===== src/rtl/arm_loader_pkg.sv =====
// Shared definitions for the ARM program loader: FSM encoding, default
// geometry and a small address helper used by the top level.
package arm_loader_pkg;

  localparam int          LOADER_DEPTH     = 1024;
  localparam int          LOADER_HOLD_CYC  = 4;
  localparam logic [31:0] LOADER_BASE_ADDR = 32'h0000_0000;

  typedef enum logic [2:0] {
    ST_IDLE  = 3'd0,
    ST_HDR   = 3'd1,
    ST_DATA  = 3'd2,
    ST_WRITE = 3'd3,
    ST_HOLD  = 3'd4,
    ST_RUN   = 3'd5,
    ST_ERR   = 3'd6
  } loader_state_e;

  // Byte address of word number idx in a word-addressed image starting at base.
  function automatic logic [31:0] word_byte_addr(input logic [31:0] base,
                                                 input logic [31:0] idx);
    return base + (idx << 2);
  endfunction

endpackage


===== src/rtl/arm_word_packer.sv =====
// Little-endian byte-to-word assembler. Completes after two bytes in header
// mode or four bytes otherwise; o_word_ready pulses in the accepting cycle.
module arm_word_packer (
  input  logic        clk,
  input  logic        rst,
  input  logic        i_clear,
  input  logic        i_hdr_mode,
  input  logic        i_take,
  input  logic [7:0]  i_byte,
  output logic        o_word_ready,
  output logic [31:0] o_word
);

  logic [1:0]  r_cnt;
  logic [31:0] r_word;
  logic        w_last;
  logic [31:0] w_word;

  // NOTE: every always_comb output gets a default first so no path leaves it
  // unassigned, which would otherwise infer a latch.
  always_comb begin
    w_word = r_word;
    w_last = i_hdr_mode ? (r_cnt == 2'd1) : (r_cnt == 2'd3);
    unique case (r_cnt)
      2'd0:    w_word[7:0]   = i_byte;
      2'd1:    w_word[15:8]  = i_byte;
      2'd2:    w_word[23:16] = i_byte;
      default: w_word[31:24] = i_byte;
    endcase
  end

  // The completed word is presented combinationally so the writer can
  // register it on the same edge that accepts the final byte.
  assign o_word_ready = i_take & w_last;
  assign o_word       = w_word;

  always_ff @(posedge clk) begin
    if (!rst) begin
      r_cnt  <= 2'd0;
      r_word <= 32'd0;
    end else if (i_clear) begin
      r_cnt  <= 2'd0;
      r_word <= 32'd0;
    end else if (i_take) begin
      if (w_last) begin
        r_cnt  <= 2'd0;
        r_word <= 32'd0;
      end else begin
        r_cnt  <= r_cnt + 2'd1;
        r_word <= w_word;
      end
    end
  end

endmodule


===== src/rtl/arm_prog_loader.sv =====
// Streams a length-prefixed program image into instruction memory while
// holding the CPU in reset, then releases it after a fixed hold period.
module arm_prog_loader
  import arm_loader_pkg::*;
#(
  parameter int          DEPTH     = LOADER_DEPTH,
  parameter logic [31:0] BASE_ADDR = LOADER_BASE_ADDR,
  parameter int          HOLD_CYC  = LOADER_HOLD_CYC
) (
  input  logic        clk,
  input  logic        rst,
  input  logic        start,
  input  logic        byte_valid,
  input  logic [7:0]  byte_data,
  output logic        byte_ready,
  output logic        imem_we,
  output logic [31:0] imem_addr,
  output logic [31:0] imem_wdata,
  output logic        cpu_rst,
  output logic        load_done,
  output logic        load_err
);

  localparam int IW = $clog2(DEPTH) + 1;
  localparam int HW = (HOLD_CYC > 1) ? $clog2(HOLD_CYC + 1) : 1;

  loader_state_e r_state;
  logic [IW-1:0] r_idx;
  logic [IW-1:0] r_count;
  logic [HW-1:0] r_hold_cnt;
  logic          r_byte_ready;
  logic          r_imem_we;
  logic [31:0]   r_imem_addr;
  logic [31:0]   r_imem_wdata;
  logic          r_cpu_rst;
  logic          r_load_done;
  logic          r_load_err;

  logic          w_take;
  logic          w_clear;
  logic          w_hdr_mode;
  logic          w_word_ready;
  logic [31:0]   w_word;
  logic [15:0]   w_hdr_count;

  assign w_take      = byte_valid & r_byte_ready;
  assign w_hdr_mode  = (r_state == ST_HDR);
  assign w_clear     = start & ((r_state == ST_IDLE) | (r_state == ST_RUN) |
                                (r_state == ST_ERR));
  assign w_hdr_count = w_word[15:0];

  arm_word_packer u_packer (
    .clk          (clk),
    .rst          (rst),
    .i_clear      (w_clear),
    .i_hdr_mode   (w_hdr_mode),
    .i_take       (w_take),
    .i_byte       (byte_data),
    .o_word_ready (w_word_ready),
    .o_word       (w_word)
  );

  // NOTE: sequential state uses non-blocking assignments only, so every
  // right-hand side below sees the values from before this clock edge.
  always_ff @(posedge clk) begin
    if (!rst) begin
      r_state      <= ST_IDLE;
      r_idx        <= '0;
      r_count      <= '0;
      r_hold_cnt   <= '0;
      r_byte_ready <= 1'b0;
      r_imem_we    <= 1'b0;
      r_imem_addr  <= 32'd0;
      r_imem_wdata <= 32'd0;
      r_cpu_rst    <= 1'b1;
      r_load_done  <= 1'b0;
      r_load_err   <= 1'b0;
    end else begin
      r_imem_we <= 1'b0;
      unique case (r_state)
        ST_IDLE: begin
          if (start) begin
            r_state      <= ST_HDR;
            r_byte_ready <= 1'b1;
            r_idx        <= '0;
          end
        end
        ST_HDR: begin
          if (w_word_ready) begin
            if (w_hdr_count == 16'd0) begin
              r_state      <= ST_HOLD;
              r_byte_ready <= 1'b0;
              r_hold_cnt   <= HW'(HOLD_CYC - 1);
            end else if (32'(w_hdr_count) > 32'(DEPTH)) begin
              r_state      <= ST_ERR;
              r_byte_ready <= 1'b0;
              r_load_err   <= 1'b1;
            end else begin
              r_state <= ST_DATA;
              r_count <= IW'(w_hdr_count);
            end
          end
        end
        ST_DATA: begin
          if (w_word_ready) begin
            r_state      <= ST_WRITE;
            r_byte_ready <= 1'b0;
            r_imem_we    <= 1'b1;
            r_imem_addr  <= word_byte_addr(BASE_ADDR, 32'(r_idx));
            r_imem_wdata <= w_word;
            r_idx        <= r_idx + IW'(1);
          end
        end
        ST_WRITE: begin
          // r_idx already counts the word just written.
          if (r_idx == r_count) begin
            r_state    <= ST_HOLD;
            r_hold_cnt <= HW'(HOLD_CYC - 1);
          end else begin
            r_state      <= ST_DATA;
            r_byte_ready <= 1'b1;
          end
        end
        ST_HOLD: begin
          if (r_hold_cnt == '0) begin
            r_state     <= ST_RUN;
            r_cpu_rst   <= 1'b0;
            r_load_done <= 1'b1;
          end else begin
            r_hold_cnt <= r_hold_cnt - HW'(1);
          end
        end
        ST_RUN: begin
          if (start) begin
            r_state      <= ST_HDR;
            r_cpu_rst    <= 1'b1;
            r_load_done  <= 1'b0;
            r_byte_ready <= 1'b1;
            r_idx        <= '0;
          end
        end
        ST_ERR: begin
          if (start) begin
            r_state      <= ST_HDR;
            r_load_err   <= 1'b0;
            r_byte_ready <= 1'b1;
            r_idx        <= '0;
          end
        end
        default: begin
          r_state      <= ST_IDLE;
          r_byte_ready <= 1'b0;
          r_cpu_rst    <= 1'b1;
          r_load_done  <= 1'b0;
          r_load_err   <= 1'b0;
        end
      endcase
    end
  end

  assign byte_ready = r_byte_ready;
  assign imem_we    = r_imem_we;
  assign imem_addr  = r_imem_addr;
  assign imem_wdata = r_imem_wdata;
  assign cpu_rst    = r_cpu_rst;
  assign load_done  = r_load_done;
  assign load_err   = r_load_err;

endmodule


===== config.mk =====
export PLATFORM = asap7
export DESIGN_NAME = arm_prog_loader
export DESIGN_NICKNAME = d
export VERILOG_FILES = /design/src/rtl/arm_loader_pkg.sv /design/src/rtl/arm_word_packer.sv /design/src/rtl/arm_prog_loader.sv
export SDC_FILE = /design/constraint.sdc
export NUM_CORES = 1
export LEC_CHECK = 0
export ABC_CLOCK_PERIOD_IN_PS = 740
export BUFFER_PORTS_ARGS = -buffer_cell BUFx4_ASAP7_75t_R
export CORE_MARGIN = 3
export CORE_UTILIZATION = 37
export CORNER = TC
export CTS_BUF_LIST = BUFx4_ASAP7_75t_R BUFx8_ASAP7_75t_R
export CTS_CLUSTER_SIZE = 16
export DETAILED_ROUTE_END_ITERATION = 7
export GPL_ROUTABILITY_DRIVEN = 0
export SYNTH_ARGS = -nofsm -noshare
export SYNTH_HDL_FRONTEND = slang
export SYNTH_SLANG_ARGS = --single-unit
export TNS_END_PERCENT = 5

===== constraint.sdc =====
# times in ps, capacitances in fF
create_clock -name clk -period 740 [get_ports clk]
set_input_delay 37 -clock clk [delete_from_list [all_inputs] [get_ports clk]]
set_output_delay 37 -clock clk [all_outputs]
set_load 3 [all_outputs]

===== asap7_excerpts/config.mk =====
# Excerpt of asap7/config.mk
# A value set with ?= is a default, which the design's own settings replace.
export DONT_USE_CELLS          = *x1p*_ASAP7* *xp*_ASAP7*
export DONT_USE_CELLS          += SDF* ICG*
export PLACE_DENSITY ?= 0.60
export MIN_ROUTING_LAYER       ?= M2
export MIN_CLK_ROUTING_LAYER   ?= M4
export MAX_ROUTING_LAYER       ?= M7

===== asap7_excerpts/tech.lef =====
# Excerpt of asap7/lef/asap7_tech_1x_201209.lef
LAYER M2
  TYPE ROUTING ;
  DIRECTION HORIZONTAL ;
  WIDTH 0.018 ;
  PITCH 0.045 0.036 ;
END M2
LAYER M3
  TYPE ROUTING ;
  DIRECTION VERTICAL ;
  PITCH 0.036 ;
  WIDTH 0.018 ;
END M3
LAYER M4
  TYPE ROUTING ;
  DIRECTION HORIZONTAL ;
  PITCH 0.048 ;
  WIDTH 0.024 ;
END M4
LAYER M5
  TYPE ROUTING ;
  DIRECTION VERTICAL ;
  PITCH 0.048 ;
  WIDTH 0.024 ;
END M5
LAYER M6
  TYPE ROUTING ;
  DIRECTION HORIZONTAL ;
  PITCH 0.064 ;
  WIDTH 0.032 ;
END M6
LAYER M7
  TYPE ROUTING ;
  DIRECTION VERTICAL ;
  PITCH 0.064 ;
  WIDTH 0.032 ;
  TYPE ROUTING ;
  DIRECTION VERTICAL ;
END M7
# Excerpt of asap7/lef/asap7sc7p5t_28_R_1x_220121a.lef
SITE asap7sc7p5t
  CLASS CORE ;
  SIZE 0.054 BY 0.270 ;
END asap7sc7p5t

===== asap7_excerpts/setRC.tcl =====
# Excerpt of asap7/setRC.tcl
# kohm/um and fF/um, for estimates until the routed wires are extracted.
set_layer_rc -layer M2 -resistance 4.62311E-02 -capacitance 1.84542E-01
set_layer_rc -layer M3 -resistance 3.63251E-02 -capacitance 1.53955E-01
set_layer_rc -layer M4 -resistance 2.03083E-02 -capacitance 1.89434E-01
set_layer_rc -layer M5 -resistance 1.93005E-02 -capacitance 1.71593E-01
set_layer_rc -layer M6 -resistance 1.18619E-02 -capacitance 1.76146E-01
set_layer_rc -layer M7 -resistance 1.25311E-02 -capacitance 1.47030E-01
set_wire_rc -signal -resistance 3.23151E-02 -capacitance 1.73323E-01
set_wire_rc -clock -resistance 5.13971E-02 -capacitance 1.44549E-01

===== asap7_excerpts/cells.lib =====
/* Excerpt of the cell library that the flow read, with its values unchanged. Cells: for some kinds
   of gate, the type with the most total area after synthesis (run 1). It also covers part of the
   worst setup path after layout (run 1). Delay tables are given for some arcs of that path, cut to
   the rows and columns near its slews and loads. Where several tables fit an arc's edges, the
   slowest sets its delay; tables that set no delay on this path are left out. Further tables are
   examples, with their first few index points only. All files have the units and conditions of the
   first. Other cells, attributes and tables are omitted. */
/* asap7/lib/NLDM/asap7sc7p5t_AO_RVT_TT_nldm_211120.lib.gz */
library (asap7sc7p5t_AO_RVT_TT_nldm_211120) {
  delay_model : table_lookup;
  capacitive_load_unit (1,ff);
  leakage_power_unit : "1pW";
  time_unit : "1ps";
  voltage_unit : "1V";
  nom_temperature : 25;
  nom_voltage : 0.7;
  operating_conditions (PVT_0P7V_25C) {
    process : 1;
    temperature : 25;
    voltage : 0.7;
  }
  cell (AO21x1_ASAP7_75t_R) {
    area : 0.08748;
    leakage_power () {
      value : 121.333;
    }
    pin (Y) {
      direction : output;
      function : "(A1 * A2) + (B)";
      max_capacitance : 46.08;
    }
    pin (A1) {
      direction : input;
      capacitance : 0.556025;
    }
    pin (A2) {
      direction : input;
      capacitance : 0.57002;
    }
    pin (B) {
      direction : input;
      capacitance : 0.570737;
    }
  }
}
/* asap7/lib/NLDM/asap7sc7p5t_INVBUF_RVT_TT_nldm_220122.lib.gz */
library (asap7sc7p5t_INVBUF_RVT_TT_nldm_211120) {
  lu_table_template (delay_template_7x7_x1) {
    variable_1 : input_net_transition;
    variable_2 : total_output_net_capacitance;
  }
  cell (BUFx2_ASAP7_75t_R) {
    area : 0.0729;
    leakage_power () {
      value : 136.426;
    }
    pin (Y) {
      direction : output;
      function : "A";
      max_capacitance : 92.16;
    }
    pin (A) {
      direction : input;
      capacitance : 0.534279;
    }
  }
  cell (INVx2_ASAP7_75t_R) {
    area : 0.05832;
    pin (Y) {
      direction : output;
      function : "!A";
      max_capacitance : 92.16;
      timing () {
        related_pin : "A";
        timing_sense : negative_unate;
        timing_type : combinational;
        cell_fall (delay_template_7x7_x1) {
          index_1 ("80, 160");
          index_2 ("5.76, 11.52");
          values ( \
            "32.6405, 46.77", \
            "43.4081, 62.7872" \
          );
        }
      }
    }
    pin (A) {
      direction : input;
      capacitance : 1.19281;
    }
  }
}
/* asap7/lib/NLDM/asap7sc7p5t_OA_RVT_TT_nldm_211120.lib.gz */
library (asap7sc7p5t_OA_RVT_TT_nldm_211120) {
  lu_table_template (delay_template_7x7_x1) {
    variable_1 : input_net_transition;
    variable_2 : total_output_net_capacitance;
  }
  cell (OA211x2_ASAP7_75t_R) {
    area : 0.11664;
    leakage_power () {
      value : 158.446;
    }
    pin (Y) {
      direction : output;
      function : "(A1 * B * C) + (A2 * B * C)";
      max_capacitance : 92.16;
      timing () {
        related_pin : "B";
        timing_sense : positive_unate;
        timing_type : combinational;
        when : "(A1 * !A2 * C)";
        cell_rise (delay_template_7x7_x1) {
          index_1 ("10, 20, 40");
          index_2 ("1.44, 2.88");
          values ( \
            "28.1596, 32.3016", \
            "30.5514, 34.6914", \
            "35.2752, 39.3389" \
          );
        }
      }
    }
    pin (A1) {
      direction : input;
      capacitance : 0.488092;
    }
    pin (A2) {
      direction : input;
      capacitance : 0.516908;
    }
    pin (B) {
      direction : input;
      capacitance : 0.393812;
    }
    pin (C) {
      direction : input;
      capacitance : 0.404454;
    }
  }
}
/* asap7/lib/NLDM/asap7sc7p5t_SEQ_RVT_TT_nldm_220123.lib */
library (asap7sc7p5t_SEQ_RVT_TT_nldm_220123) {
  power_lut_template (passive_power_template_7x1) {
    variable_1 : input_transition_time;
  }
  cell (DFFHQNx1_ASAP7_75t_R) {
    area : 0.2916;
    leakage_power () {
      value : 229.737;
    }
    pin (QN) {
      direction : output;
      function : "IQN";
      max_capacitance : 46.08;
    }
    pin (CLK) {
      direction : input;
      capacitance : 0.474736;
      internal_power () {
        when : "(!D * !QN)";
        fall_power (passive_power_template_7x1) {
          index_1 ("5, 10");
          values ( \
            "0.573837, 0.570405" \
          );
        }
      }
    }
    pin (D) {
      direction : input;
      capacitance : 0.558822;
    }
    ff (IQN,IQNN) {
      clocked_on : "CLK";
      next_state : "!D";
    }
  }
}
/* asap7/lib/NLDM/asap7sc7p5t_SIMPLE_RVT_TT_nldm_211120.lib.gz */
library (asap7sc7p5t_SIMPLE_RVT_TT_nldm_211120) {
  lu_table_template (delay_template_7x7_x1) {
    variable_1 : input_net_transition;
    variable_2 : total_output_net_capacitance;
  }
  cell (AND3x1_ASAP7_75t_R) {
    area : 0.08748;
    pin (Y) {
      direction : output;
      function : "(A * B * C)";
      max_capacitance : 46.08;
      timing () {
        related_pin : "C";
        timing_sense : positive_unate;
        timing_type : combinational;
        cell_fall (delay_template_7x7_x1) {
          index_1 ("20, 40");
          index_2 ("11.52, 23.04");
          values ( \
            "56.3429, 93.7186", \
            "62.1222, 99.5001" \
          );
        }
      }
    }
    pin (A) {
      direction : input;
      capacitance : 0.589755;
    }
    pin (B) {
      direction : input;
      capacitance : 0.553015;
    }
    pin (C) {
      direction : input;
      capacitance : 0.55229;
    }
  }
  cell (NAND2x1_ASAP7_75t_R) {
    area : 0.08748;
    leakage_power () {
      value : 91.2355;
    }
    pin (Y) {
      direction : output;
      function : "(!A) + (!B)";
      max_capacitance : 46.08;
    }
    pin (A) {
      direction : input;
      capacitance : 0.990183;
    }
    pin (B) {
      direction : input;
      capacitance : 0.990331;
    }
  }
  cell (OR4x1_ASAP7_75t_R) {
    area : 0.10206;
    pin (Y) {
      direction : output;
      function : "(A) + (B) + (C) + (D)";
      max_capacitance : 46.08;
      timing () {
        related_pin : "A";
        timing_sense : positive_unate;
        timing_type : combinational;
        cell_fall (delay_template_7x7_x1) {
          index_1 ("40, 80");
          index_2 ("2.88, 5.76");
          values ( \
            "51.1899, 62.2446", \
            "60.4767, 71.8602" \
          );
        }
      }
    }
    pin (A) {
      direction : input;
      capacitance : 0.596175;
    }
    pin (B) {
      direction : input;
      capacitance : 0.551855;
    }
    pin (C) {
      direction : input;
      capacitance : 0.547777;
    }
    pin (D) {
      direction : input;
      capacitance : 0.567232;
    }
  }
}

## Word-level counts from Yosys, hierarchy flattened

Cells that the tools add are included.

- Eq/ne operators: 23
- Multiplexer cells: 40
- Bitwise gates (word level): 11
- Reductions and logical operators: 20
- Add/subtract/negate cells: 3
- $lt $le $gt $ge: 1

Operators with widths:

| cell | number |
|---|---|
| two-way mux 3 bit | 11 |
| two-way mux 32 bit | 1 |
| two-way mux 8 bit | 4 |
| two-way mux 11 bit | 2 |
| one-hot mux 11 bit (2 select lines) | 1 |
| != test 2 bit (second input constant) | 10 |
| > comparator 16 x 11 -> 1 bit (second input constant) | 1 |
| logical NOT 16 bit | 1 |
| one-hot mux 3 bit (5 select lines) | 1 |
| two-way mux 1 bit | 14 |
| adder 11 x 1 -> 11 bit (second input constant) | 1 |
| equality test 11 bit | 1 |
| AND reduction 5 bit | 2 |
| OR reduction 5 bit | 2 |
| equality test 3 bit (second input constant) | 3 |
| one-hot mux 1 bit (3 select lines) | 3 |
| one-hot mux 3 bit (3 select lines) | 1 |
| AND reduction 4 bit | 2 |
| equality test 3 x 2 -> 1 bit (second input constant) | 2 |
| logical NOT 3 bit | 2 |
| inverter 1 bit | 6 |
| AND reduction 3 bit | 2 |
| AND reduction 6 bit | 1 |
| OR reduction 3 bit | 2 |
| other kinds (16) | 22 |

- Word-level logic and storage cells: 111
- Output and inout bits: 69
- Input port bits: 12
- Register bits after elaboration: 110

## Logic depth before layout (Yosys ltp)

Gate-level depths: netlist (run 1).

- Depth in word-level cells: 7
- Mapped depth: 10
- Depth with buffers taken out: 7

## Cells and area by module

Synthesis (run 1) repeated with hierarchy kept, for this count alone.

- Cell total of the unflattened synthesis: 632
- Area total of the unflattened synthesis: 79.738 sq um

By module, submodules not included:

| module | area each (sq um) | cells an instance | instances | seq. area each (sq um) |
|---|---|---|---|---|
| arm_prog_loader | 54.456 | 428 | 1 | 22.162 |
| arm_word_packer | 25.282 | 204 | 1 | 9.914 |

## Worst setup path before layout (run 1)

OpenSTA, ideal clock, no wires.

- Path kind: register to register
- Start: register r_state[1]
- End: register r_idx[6]
- Setup time: 20.1 ps
- Clock period less this slack: 329.2 ps
- Stages on the path, launching flop included: 10
- Data arrival time: 309.1 ps
- Slack: 410.8 ps
- Required time: 719.9 ps
- Path buffers: 2
- Cell sequence: DFFHQNx1 BUFx3 XOR2x2 NAND3x1 AND4x1 OAI21x1 BUFx3 OR4x1 NAND2x1 OA211x2

- Cells in the longest elaborated chain, start to end: 5
- Elaborated cells on any way between the ends: 13
- Those cells by class: eq/ne (6); mux (2); bitwise (1); reduce/logical (4)

Ends and longest elaborated chain:

| what | RTL line | source |
|---|---|---|
| start, declared | arm_prog_loader.sv:27 | `loader_state_e r_state;` |
| start signal, assigned | arm_prog_loader.sv:67 | `r_state <= ST_IDLE;` |
| start signal, assigned | arm_prog_loader.sv:83 | `r_state <= ST_HDR;` |
| start signal, assigned | arm_prog_loader.sv:91 | `r_state <= ST_HOLD;` |
| equality test 3 x 1 -> 1 bit | arm_prog_loader.sv:47 | `assign w_hdr_mode = (r_state == ST_HDR);` |
| two-way mux 1 bit | arm_word_packer.sv:23 | `w_last = i_hdr_mode ? (r_cnt == 2'd1) : (r_cnt == 2'd3);` |
| bitwise AND 1 bit | arm_word_packer.sv:34 | `assign o_word_ready = i_take & w_last;` |
| != test 2 x 1 -> 1 bit (no source line) | -- |  |
| AND reduction 3 bit (no source line) | -- |  |
| end signal, assigned | arm_prog_loader.sv:111 | `r_idx <= r_idx + IW'(1);` |
| end, declared | arm_prog_loader.sv:28 | `logic [IW-1:0] r_idx;` |

Parallel ways exist; a longest one is shown, timed or not.
A chain may end at the register's enable or synchronous reset.

## Worst setup path in the final report (run 1)

- Start: register r_state[2]
- End: register r_imem_wdata[14], in the netlist imem_wdata[14]

- Cells in the longest elaborated chain, start to end: 4
- Elaborated cells on any way between the ends: 5
- Those cells by class: eq/ne (2); mux (1); bitwise (1); reduce/logical (1)

Ends and longest elaborated chain:

| what | RTL line | source |
|---|---|---|
| equality test 3 x 1 -> 1 bit | arm_prog_loader.sv:47 |  |
| two-way mux 1 bit | arm_word_packer.sv:23 |  |
| bitwise AND 1 bit | arm_word_packer.sv:34 |  |
| AND reduction 2 bit (no source line) * | -- |  |
| end signal, assigned | arm_prog_loader.sv:110 | `r_imem_wdata <= w_word;` |
| end, declared | arm_prog_loader.sv:34 | `logic [31:0] r_imem_wdata;` |

Every way passes the cells marked *; elsewhere a longest branch is shown, timed or not.

## The excerpt's cells in the synthesized netlist (run 1)

Instances and area:

| library cell | number | total area (sq um) |
|---|---|---|
| DFFHQNx1 | 110 | 32.076 |
| OA211x2 | 47 | 5.482 |
| AO21x1 | 54 | 4.724 |
| NAND2x1 | 47 | 4.112 |
| BUFx2 | 50 | 3.645 |
| AND3x1 | 31 | 2.712 |
| OR4x1 | 9 | 0.919 |
| INVx2 | 2 | 0.117 |
| other types (36) | 343 | 33.665 |
| total | 693 | 87.451 |

## Cell delays on the worst setup path of the routed design (run 1)

With extracted wires. A load is pins plus wire; the timer also models wire resistance, so a delay can differ from the table's value at that load.

- Path kind: register to register
- Clock arrival at the launching flip-flop: 66.8 ps

Arcs:

| library cell | pins | transitions | input wire delay (ps) | slew at the input (ps) | fanout | load capacitance (fF) | cell delay (ps) | arrival at the output (ps) |
|---|---|---|---|---|---|---|---|---|
| DFFHQNx1 | CLK->QN | rise->rise | 0.0 | 30.1 | 12 | 10.37 | 98.6 | 165.3 |
| INVx2 | A->Y | rise->fall | 1.8 | 104.8 | 8 | 6.24 | 37.1 | 204.2 |
| OR4x1 | A->Y | fall->fall | 0.5 | 44.4 | 4 | 3.62 | 54.8 | 259.6 |
| AND3x1 | C->Y | fall->fall | 0.3 | 36.7 | 14 | 13.08 | 64.6 | 324.4 |
| NAND2x2 | A->Y | fall->rise | 3.2 | 98.5 | 44 | 37.18 | 112.2 | 439.8 |
| OR2x2 | A->Y | rise->rise | 13.3 | 193.4 | 1 | 0.58 | 50.1 | 503.3 |
| OA211x2 | B->Y | rise->rise | 0.1 | 13.4 | 1 | 0.72 | 26.9 | 530.3 |

- Data arrival time: 530.3 ps
- Required time: 795.4 ps
- Slack: 265.1 ps

==> results of run 1 <==
## layer usage
layer / global-route usage (%) / part of all wire, %
M2: 10.5 / 39
M3: 10.4 / 49
M7: 0 / 0
M6: 0 / 0
M5: 1.46 / 4.0
M4: 2.05 / 7.7
## cell type report
cell class	instances	area, sq um
Tie cell	21	0.919
Fill cell	1137	139
Tap cell	112	3.27
Sequential cell	110	32.1
Multi-Input combinational cell	431	45.3
Inverter	80	3.60
Clock buffer	12	1.37
Clock inverter	4	0.554
Timing Repair Buffer	61	6.20
## path summary, 6_finish.rpt
path                  startpoint                   to  slack, ps
setup reg to reg      r_state[2]       imem_wdata[14]        265
hold reg to reg   imem_wdata[26]       imem_wdata[26]         58
setup / recovery      r_state[2]       imem_wdata[14]        265
hold / removal      byte_data[3]  u_packer.r_word[27]         18
## worst max-delay path: stages, from the launching register on
cell      delay (ps)
DFFHQNx1          99
INVx2             37
OR4x1             55
AND3x1            65
NAND2x2          112
OR2x2             50
OA211x2           27
## state kept, by name (all words and copies together), names as in the netlist
register / flops
byte_ready: 1
cpu_rst: 1
imem_addr: 11
imem_wdata: 32
imem_we: 1
load_done: 1
load_err: 1
r_count: 11
r_hold_cnt: 3
r_idx: 11
r_state: 3
u_packer.r_cnt: 2
u_packer.r_word: 32
## power breakdown
| group | internal (mW) | total (mW) | switching (mW) |
|---|---|---|---|
| clock | 0.0363 | 0.0946 | 0.0583 |
| combinational | 0.0556 | 0.135 | 0.0790 |
| sequential | 0.187 | 0.201 | 0.0136 |
| total | 0.279 | 0.430 | 0.151 |
## cell usage after synthesis, types with 2 or more instances
master,n
AOI21x1,4
OA21x2,35
OA211x2,47
XNOR2x2,4
NOR2x1,36
BUFx12f,2
OR3x1,27
AO31x2,2
XOR2x2,12
BUFx2,50
AND3x1,31
OAI21x1,21
OR4x1,9
BUFx3,9
NAND2x1,47
AO22x1,2
AND2x2,37
AOI221x1,3
INVx2,2
AO21x1,54
AOI211x1,18
BUFx6f,9
OR5x1,2
AO211x2,2
OR2x2,15
AO32x1,8
AND4x1,2
NAND3x1,3
DFFHQNx1,110
INVx1,76
## cell families (layout without fill, tap and decap cells)
logic type | count (synthesis) | count (layout)
other cells | 1 | 21
buf+inv | 151 | 157
compound gates | 200 | 200
xor+xnor | 16 | 16
simple gates | 215 | 215
flops | 110 | 110
## through the flow
stage / hold WS (ps) / utilization [%] / power [mW] / area, sq um / std cells
after detailed placement: 57.9 / 39.4 / 0.343 / 91.3 / 815
after floorplan: 56.4 / - / 0.338 / 88.3 / 713
final: 18.1 / 40.2 / 0.430 / 93.3 / 831
after CTS: 16.6 / 40.2 / 0.431 / 93.3 / 831
after global placement: 59.2 / 39.4 / 0.342 / 91.3 / 815
after global routing: 15.9 / 40.2 / 0.443 / 93.3 / 831
==> metrics.yaml, run 1 <==
run_status:
  status: "complete, no violations"
sta:
  timing.final.hold_violations: 0
  fmax_mhz: 2110
  finalSetupViolations: 0
  rsz0062_at_grt: "no"
  maxSlewHeadroom_pct: 15.9
  drv_slew: 0
  final.setup.tns_ps: 0
  skew_ps: 4.93
  worst_pin_slew_ps: 269
  worst_slack_ps: 265
  finalCritPeriodShare_pct: 64.2
  period_minus_slack_ps: 475
logic_synthesis:
  mappedNetlistArea_sq_um: 87.5
  syn_inst: 693
  synth_comb_area_leader: "compound AO/OA/AOI/OAI gates"
  synth_top_cell_by_area: "DFFHQNx1"
  synth_top_area_share_pct: 36.7
  async_reset_ff_share_pct: 0
  synth_compound_area_share_pct: 26.5
  ys.flop_type: "DFFHQNx1"
  synth_area_leaders: "DFFHQNx1, OA211x2, AO21x1"
  ys_ff_latch: 110
  avgSynthCellArea_sq_um: 0.126
  synth-seq-area-share_pct: 36.7
  synthXorXnorAreaFrac_pct: 2.93
  synth-simple-area-share_pct: 22.4
  yosys.area_share.adder_pct: 0
  synth_cell_types: 44
  ys_warn_count: 1
setup_path:
  required_ps: 795
  arrival_ps: 530
  cp-start-kind: "flop"
  reg2regPathDepth: 6
  cp_max_fo: 44
  critical_path_class: "reg2reg"
  cp-end-kind: "flop"
floorplan:
  die_h_um: 21.4
  core-area_sq_um: 232
  die_area_sq_um: 457
  start_util_pct: 37.7
  rows: 56
  die_width_um: 21.4
  pin_count: 81
power_and_ir_drop:
  p_leak_nw: 93.4
  ir_drop_uv: 1280
  powerDensity_nw_per_um2: 4610
clocking:
  cts-htree-levels: 3
  cts.reportedPaths.clkPinSlew_ps: 33
  cts_setup_buffers: 0
  cts_tree: "built"
  clockBufferDepth: 2
  cts-buffers-inserted: 9
  cts.sinks: 110
  ctsHoldBuffers: 0
  clockRootBuffer: "BUFx4"
  cts_resized: 0
  insertion_delay_ps: 69
route:
  routed-wl-m3_um: 964
  wl_m4_um: 151
  antenna_left: 0
  drt-m2-wl_um: 762
  dr.first_iter.drc_count: 176
  drt_wl_total_um: 1960
  vias_per_cell: 7.02
  drt_pass1_iterations: 4
  dr_total_vias: 5833
  wl_per_cell_um: 2.36
  route.detailed.drc: 0
placement:
  dpl_worst_slack_ps: 269
  portBuffers: 59
  hpwlAfterDp_um: 1460
global_route:
  grt_pass1_vias: 5365
  grt_first_pass_wirelength_um: 2960
  grtUsageTotal_pct: 5.04
  grt.overflow.total: 0
  grt_max_degree: 54
final_layout:
  final_common_cell: "DFFHQNx1"
  nets: 726
  final_cell_mix: "DFFHQNx1, INVx1, BUFx4, AO21x1"
  drive_above_1_share_pct: 33.7
  diodes: 0
  syn_to_final_growth_pct: 6.65
min_path:
  hold_path_class: "in2reg"
  min_path_cells: 3
flow_run:
  maxCapViolCount: 0
Power figures use the tool's default switching activity.
==> run 2, diff against run 1 <==
ABC_AREA = 1   (was unset)
ABC_CLOCK_PERIOD_IN_PS = 400   (was 740)
clock period = 400 ps   (was 740 ps; I/O delays follow)
==> run 2 against run 1 <==
Against the previous run: sequential power grew 83%; via count grew 3.3%; wire length is essentially flat; clock power grew 73%; non-clock buffer count grew 24; first-iteration DRC count shrank 52%; highest routed layer unchanged.
==> metrics.yaml, run 2 <==
final_layout:
  final_common_cell: "DFFHQNx1"
  syn_to_final_growth_pct: 9.61
  layout.cells.non_filler: 925
  nets: 817
  stdcell_area_sq_um: 103
  final_cell_mix: "DFFHQNx1, INVx1, NOR2x1, BUFx4, OA21x2"
  diodes: 0
  drive_above_1_share_pct: 29.9
sta:
  finalCritPeriodShare_pct: 96.6
  worst_pin_slew_ps: 147
  skew_ps: 5.74
  timing.final.hold_violations: 0
  period_minus_slack_ps: 386
  rsz0062_at_grt: "no"
  final.setup.tns_ps: 0
  maxSlewHeadroom_pct: 54.2
  finalSetupViolations: 0
  drv_slew: 0
  fmax_mhz: 2590
route:
  drt_wl_total_um: 1960
  vias_per_cell: 6.51
  route.detailed.drc: 0
  wl_per_cell_um: 2.12
  dr_total_vias: 6025
  drt_pass1_iterations: 2
  antenna_left: 0
  dr.first_iter.drc_count: 84
clocking:
  clockBufferDepth: 2
  cts_tree: "built"
  cts-buffers-inserted: 9
  insertion_delay_ps: 69
  cts.reportedPaths.clkPinSlew_ps: 32
  clockRootBuffer: "BUFx4"
  cts.sinks: 110
  cts-htree-levels: 3
setup_path:
  reg2regPathDepth: 12
  crit_path_frequent_cell: "NAND2x1"
  cp-start-kind: "flop"
  path_buf_inv: 3
  r2r_slack_ps: 14
  r2r_end: "r_count[6]"
  critical_path_class: "reg2reg"
  r2r_start: "u_packer.r_cnt[0]"
  cp_max_fo: 27
  arrival_ps: 442
  critical_path.top_delay_family: "simple AND/OR/NAND/NOR gates"
  critPathSlowestCell: "DFFHQNx2"
  cp-end-kind: "flop"
  cp_cell_sequence: "BUFx12f > AOI21x1 > INVx1 > NAND2x1 > INVx1 > NAND2x1 > NOR2x1 > NAND2x1 > OAI21x1 > NAND3x2 > OAI21x1 > NOR2x2"
  slowest_delay_ps: 90
  required_ps: 455
logic_synthesis:
  synth_cell_types: 34
  ys_warn_count: 1
  yosysMostFrequentCell: "DFFHQNx1"
  synth.top_cells.by_count: "DFFHQNx1, INVx1, NOR2x1"
  synth_top_area_share_pct: 34.2
  synth_area_leaders: "DFFHQNx1, NOR2x1, OA21x2"
  async_reset_ff_share_pct: 0
  ys_ff_latch: 110
  mappedNetlistArea_sq_um: 93.8
  ys.flop_type: "DFFHQNx1"
  avgSynthCellArea_sq_um: 0.124
  synth_top_cell_by_area: "DFFHQNx1"
  syn_inst: 758
  synth-seq-area-share_pct: 34.2
global_route:
  grt_pass1_vias: 5442
  grt_max_degree: 46
  grtUsageTotal_pct: 4.86
  grt.overflow.total: 0
  grt_first_pass_wirelength_um: 3000
power_and_ir_drop:
  power_switching_uw: 386
  p_leak_nw: 99.4
  p_clk_share_pct: 17.5
  p_sw_share_pct: 41.3
  powerDensity_nw_per_um2: 9090
  ir_drop_uv: 4230
  power.total_uw: 935
  p_int_uw: 548
  comb_power_share_pct: 43.1
  power_frac_seq_pct: 39.4
floorplan:
  die_area_sq_um: 480
  core-area_sq_um: 249
  pin_count: 81
  die_width_um: 21.9
  die_h_um: 21.9
  start_util_pct: 37.7
  rows: 58
run_status:
  status: "complete, no violations"
placement:
  placed_cells_incl_taps: 896
  portBuffers: 59
  hpwlAfterDp_um: 1490
  dpl_cell_area_sq_um: 99.5
min_path:
  min_from: "byte_data[3]"
  holdPathEnd: "u_packer.r_word[3]"
  hold_path_class: "in2reg"
  min_path_cells: 4
flow_run:
  maxCapViolCount: 0
[run 2: cell count changes after synthesis, moves of 15 or more]
cell / delta
AND2x2: -21
AND3x1: -23
AOI211x1: -15
AOI21x1: +46
INVx1: +23
NAND3x1: +17
NOR2x1: +62
OA211x2: -45
OA21x2: +24
OA22x2: +23
OAI21x1: +28
OR3x1: -22
[run 2: metal layers]
| layer | global-route usage (%) | vias up | share of wire (%) | wire [um] |
|---|---|---|---|---|
| M7 | 0 | - | 0 | 0 |
| M6 | 0 | 0 | 0 | 0 |
| M5 | 1.60 | 0 | 4.3 | 84 |
| M4 | 1.67 | 74 | 6.9 | 135 |
| M3 | 9.67 | 208 | 49 | 963 |
| M2 | 10.7 | 3254 | 40 | 775 |
| M1 | - | 2489 | - | - |
[run 2: cell families after synthesis]
group	Yosys count	share of synthesized area, %
and+or+nand+nor	219	23.2
buffers and inverters	175	11.6
AOI/OAI and AO/OA	240	28.7
other	1	0.0466
DFF	110	34.2
xor gates and xnor gates	13	2.22
[run 2: what timing repair did]
item / CTS / global route
hold endpoints to repair: 1 / 1
resized for setup: 0 / 6
setup buffers: 0 / 10
hold buffers: 1 / 1
setup endpoints to repair: 0 / 21
[run 2: power groups by stage]
stage | clock network, mW | registers (mW) | logic (mW)
final | 0.164 | 0.368 | 0.403
after global routing | 0.178 | 0.369 | 0.423
after CTS | 0.169 | 0.367 | 0.359
after detailed placement | 0 | 0.382 | 0.358
after global placement | 0 | 0.382 | 0.358
after floorplan | 0 | 0.379 | 0.327
[run 2: metrics by stage]
| stage | util [%] | worst slack (ps) | hold slack, ps |
|---|---|---|---|
| 2_1_floorplan | - | 58.4 | 51.3 |
| 3_3_place_gp | 40.0 | 5.29 | 53.0 |
| 3_5_place_dp | 40.0 | 2.83 | 53.3 |
| 4_1_cts | 40.6 | 1.94 | 1.23 |
| 5_1_grt | 41.3 | 1.85 | 1.91 |
| 6_report | 41.3 | 13.6 | 5.68 |
[run 2: worst max-delay path by stage]
stage                     slack, ps          to  depth (start not counted)               from
final                            14  r_count[6]                         12  u_packer.r_cnt[0]
after global routing              2  r_count[3]                         11  u_packer.r_cnt[0]
after CTS                         2  r_count[5]                         11  u_packer.r_cnt[0]
after detailed placement          3  r_count[4]                         11  u_packer.r_cnt[0]
after global placement            5  r_count[4]                         11  u_packer.r_cnt[0]
after floorplan                  58  r_count[2]                         13  u_packer.r_cnt[0]
[run 2: worst min-delay path, cell delays in order]
cell     delay, ps
BUFx4           29
AOI21x1         16
OA22x2          18
NOR2x1           8
[run 2: cell type report]
cell class,instances,area [sq um]
inverters,104,4.77
fillers,1339,146
tie cells,21,0.919
repair buffers,85,8.70
flip-flops and latches,110,32.1
multi-input cells,474,51.4
clock inverters,6,0.583
well taps,116,3.38
clock buffers,9,0.919
==> run 3, diff against run 2 <==
BUFFER_PORTS_ARGS = unset   (was -buffer_cell BUFx4_ASAP7_75t_R)
DONT_BUFFER_PORTS = 1   (was unset)
PLACE_DENSITY = 0.58   (was unset)
SETUP_SLACK_MARGIN = 50.0   (was unset)
==> run 3 against run 2 <==
Against the previous run: the run now ends with negative hold slack unresolved; die area stayed put; final area is 0.58% lower; core utilization is 0.24 points lower; total power is 5.5% higher; sequential power is 1% lower.
==> metrics.yaml, run 3 (synthesis gave the netlist of run 2 again) <==
run_status:
  status: "finished, violations left"
  violations: "negative hold slack"
route:
  drt_pass1_iterations: 3
  routed-wl-m3_um: 1160
  vias_per_cell: 6.73
  drt_wl_total_um: 2130
  route.detailed.drc: 0
  dr_total_vias: 6163
  dr.first_iter.drc_count: 111
  wl_per_cell_um: 2.33
  antenna_left: 0
  wl_m4_um: 130
  drt-m2-wl_um: 766
final_layout:
  fillers: 1223
  multi_input_area_sq_um: 52.1
  final_common_cell: "DFFHQNx1"
  diodes: 0
  layout.cells.non_filler: 916
  drive_above_1_share_pct: 30.1
  final_cell_mix: "DFFHQNx1, INVx1, NOR2x1, OA21x2, AOI21x1"
  stdcell_area_sq_um: 102
  nets: 807
  syn_to_final_growth_pct: 8.97
  final-seq-area_sq_um: 32.1
setup_path:
  cp-start-kind: "flop"
  crit_path_frequent_cell: "OAI21x1"
  reg2regPathDepth: 13
  arrival_ps: 422
  cp_max_fo: 8
  cp_cell_sequence: "BUFx12f > NAND2x2 > BUFx6f > BUFx6f > OAI21x1 > NAND2x1 > NOR2x1 > NAND2x1 > OAI21x1 > BUFx3 > NAND3x2 > OAI21x1 > NOR2x2"
  r2r_end: "r_count[9]"
  path_buf_inv: 4
  cp-end-kind: "flop"
  r2r_slack_ps: 35
  critical_path.top_delay_family: "simple AND/OR/NAND/NOR gates"
  critPathSlowestCell: "DFFHQNx2"
  slowest_delay_ps: 86
  critical_path_class: "reg2reg"
  required_ps: 457
  r2r_start: "u_packer.r_cnt[1]"
clocking:
  clockRootBuffer: "BUFx4"
  cts-buffers-inserted: 9
  insertion_delay_ps: 73
  cts.sinks: 110
  cts_tree: "built"
  clockBufferDepth: 2
  cts.reportedPaths.clkPinSlew_ps: 37
  cts-htree-levels: 3
power_and_ir_drop:
  power_switching_uw: 405
  ir_drop_uv: 3530
  p_clk_share_pct: 18.0
  powerDensity_nw_per_um2: 9650
  power_frac_seq_pct: 36.9
  p_sw_share_pct: 41.0
  p_int_uw: 582
  comb_power_share_pct: 45.1
  p_leak_nw: 96.0
min_path:
  min_path_cells: 1
  min_from: "rst"
  hold_path_class: "in2reg"
  holdPathEnd: "r_idx[9]"
floorplan:
  die_area_sq_um: 480
  core-area_sq_um: 249
  die_width_um: 21.9
  start_util_pct: 37.7
  rows: 58
  die_h_um: 21.9
  pin_count: 81
placement:
  dpl_cell_area_sq_um: 93.3
  hpwlAfterDp_um: 1520
  portBuffers: 0
  placed_cells_incl_taps: 836
global_route:
  grtUsageTotal_pct: 5.28
  grt_pass1_vias: 5786
  grt_max_degree: 46
  grt_first_pass_wirelength_um: 3250
  grt.overflow.total: 0
sta:
  whs_ps: -46.9
  finalCritPeriodShare_pct: 91.3
  drv_slew: 0
  maxSlewHeadroom_pct: 46.7
  fmax_mhz: 2740
  period_minus_slack_ps: 365
  timing.final.hold_violations: 41
  worst_pin_slew_ps: 171
  skew_ps: 7.54
  finalSetupViolations: 0
  final.setup.tns_ps: 0
  rsz0062_at_grt: "yes"
flow_run:
  maxCapViolCount: 0
## run 3: cell count changes in the layout (fill, tap and decap cells not counted), moves of 7 or more
| cell | before | now |
|---|---|---|
| BUFx4 | 68 | 10 |
| BUFx2 | 2 | 27 |
| BUFx3 | 18 | 34 |
| BUFx6f | 4 | 12 |
| NAND2x1 | 52 | 45 |
| NAND2x2 | 2 | 9 |
## run 3: per-layer routing
layer,track usage (%),part of all wire (%)
M5,1.49,3.5
M4,1.45,6.1
M3,12.0,54
M6,0,0
M7,0,0
M2,10.3,36
## run 3: repair_timing
action | CTS | global route
pin swaps | 19 | 5
endpoints found under the setup margin | 95 | 95
hold endpoints to repair | 91 | 42
setup buffers | 20 | 13
hold buffers | 25 | 1
cloned | 5 | 0
resized for setup | 21 | 3
## run 3: final cells by class
type / instances / area share, %
well taps: 116 / 3.31
flip-flops and latches: 110 / 31.4
clock buffers: 10 / 0.999
tie cells: 21 / 0.899
inverters: 104 / 4.71
clock inverters: 6 / 0.870
multi-input cells: 475 / 51.0
repair buffers: 74 / 6.81
## run 3: how the worst max path moves through the flow
stage	depth (start not counted)	end	slack (ps)	from
after floorplan	13	r_count[2]	58	u_packer.r_cnt[0]
after global placement	11	r_count[4]	6	u_packer.r_cnt[0]
after detailed placement	11	r_count[9]	2	u_packer.r_cnt[0]
after CTS	11	r_idx[7]	35	r_state[2]
after global routing	13	r_count[7]	21	u_packer.r_cnt[1]
final	13	r_count[9]	35	u_packer.r_cnt[1]
## run 3: power by group through the flow
stage | clock [mW] | sequential [mW] | combinational (mW)
floorplan | 0 | 0.379 | 0.327
global placement | 0 | 0.382 | 0.336
detailed placement | 0 | 0.383 | 0.337
CTS | 0.182 | 0.365 | 0.398
global route | 0.190 | 0.365 | 0.464
finish | 0.178 | 0.364 | 0.445
## run 3: worst reg2reg max path: stages, from the launching register on
cell and delay [ps]:
DFFHQNx2 86, BUFx12f 31, NAND2x2 17, BUFx6f 24
BUFx6f 18, OAI21x1 9, NAND2x1 16, NOR2x1 19
NAND2x1 19, OAI21x1 22, BUFx3 30, NAND3x2 24
OAI21x1 21, NOR2x2 12
## run 3: through the flow
step	total power [mW]	setup slack [ps]	util, %
floorplan	0.706	58.4	-
global placement	0.718	5.62	37.5
detailed placement	0.720	2.01	37.5
CTS	0.945	34.9	40.5
global route	1.02	21.0	41.1
finish	0.986	34.6	41.1
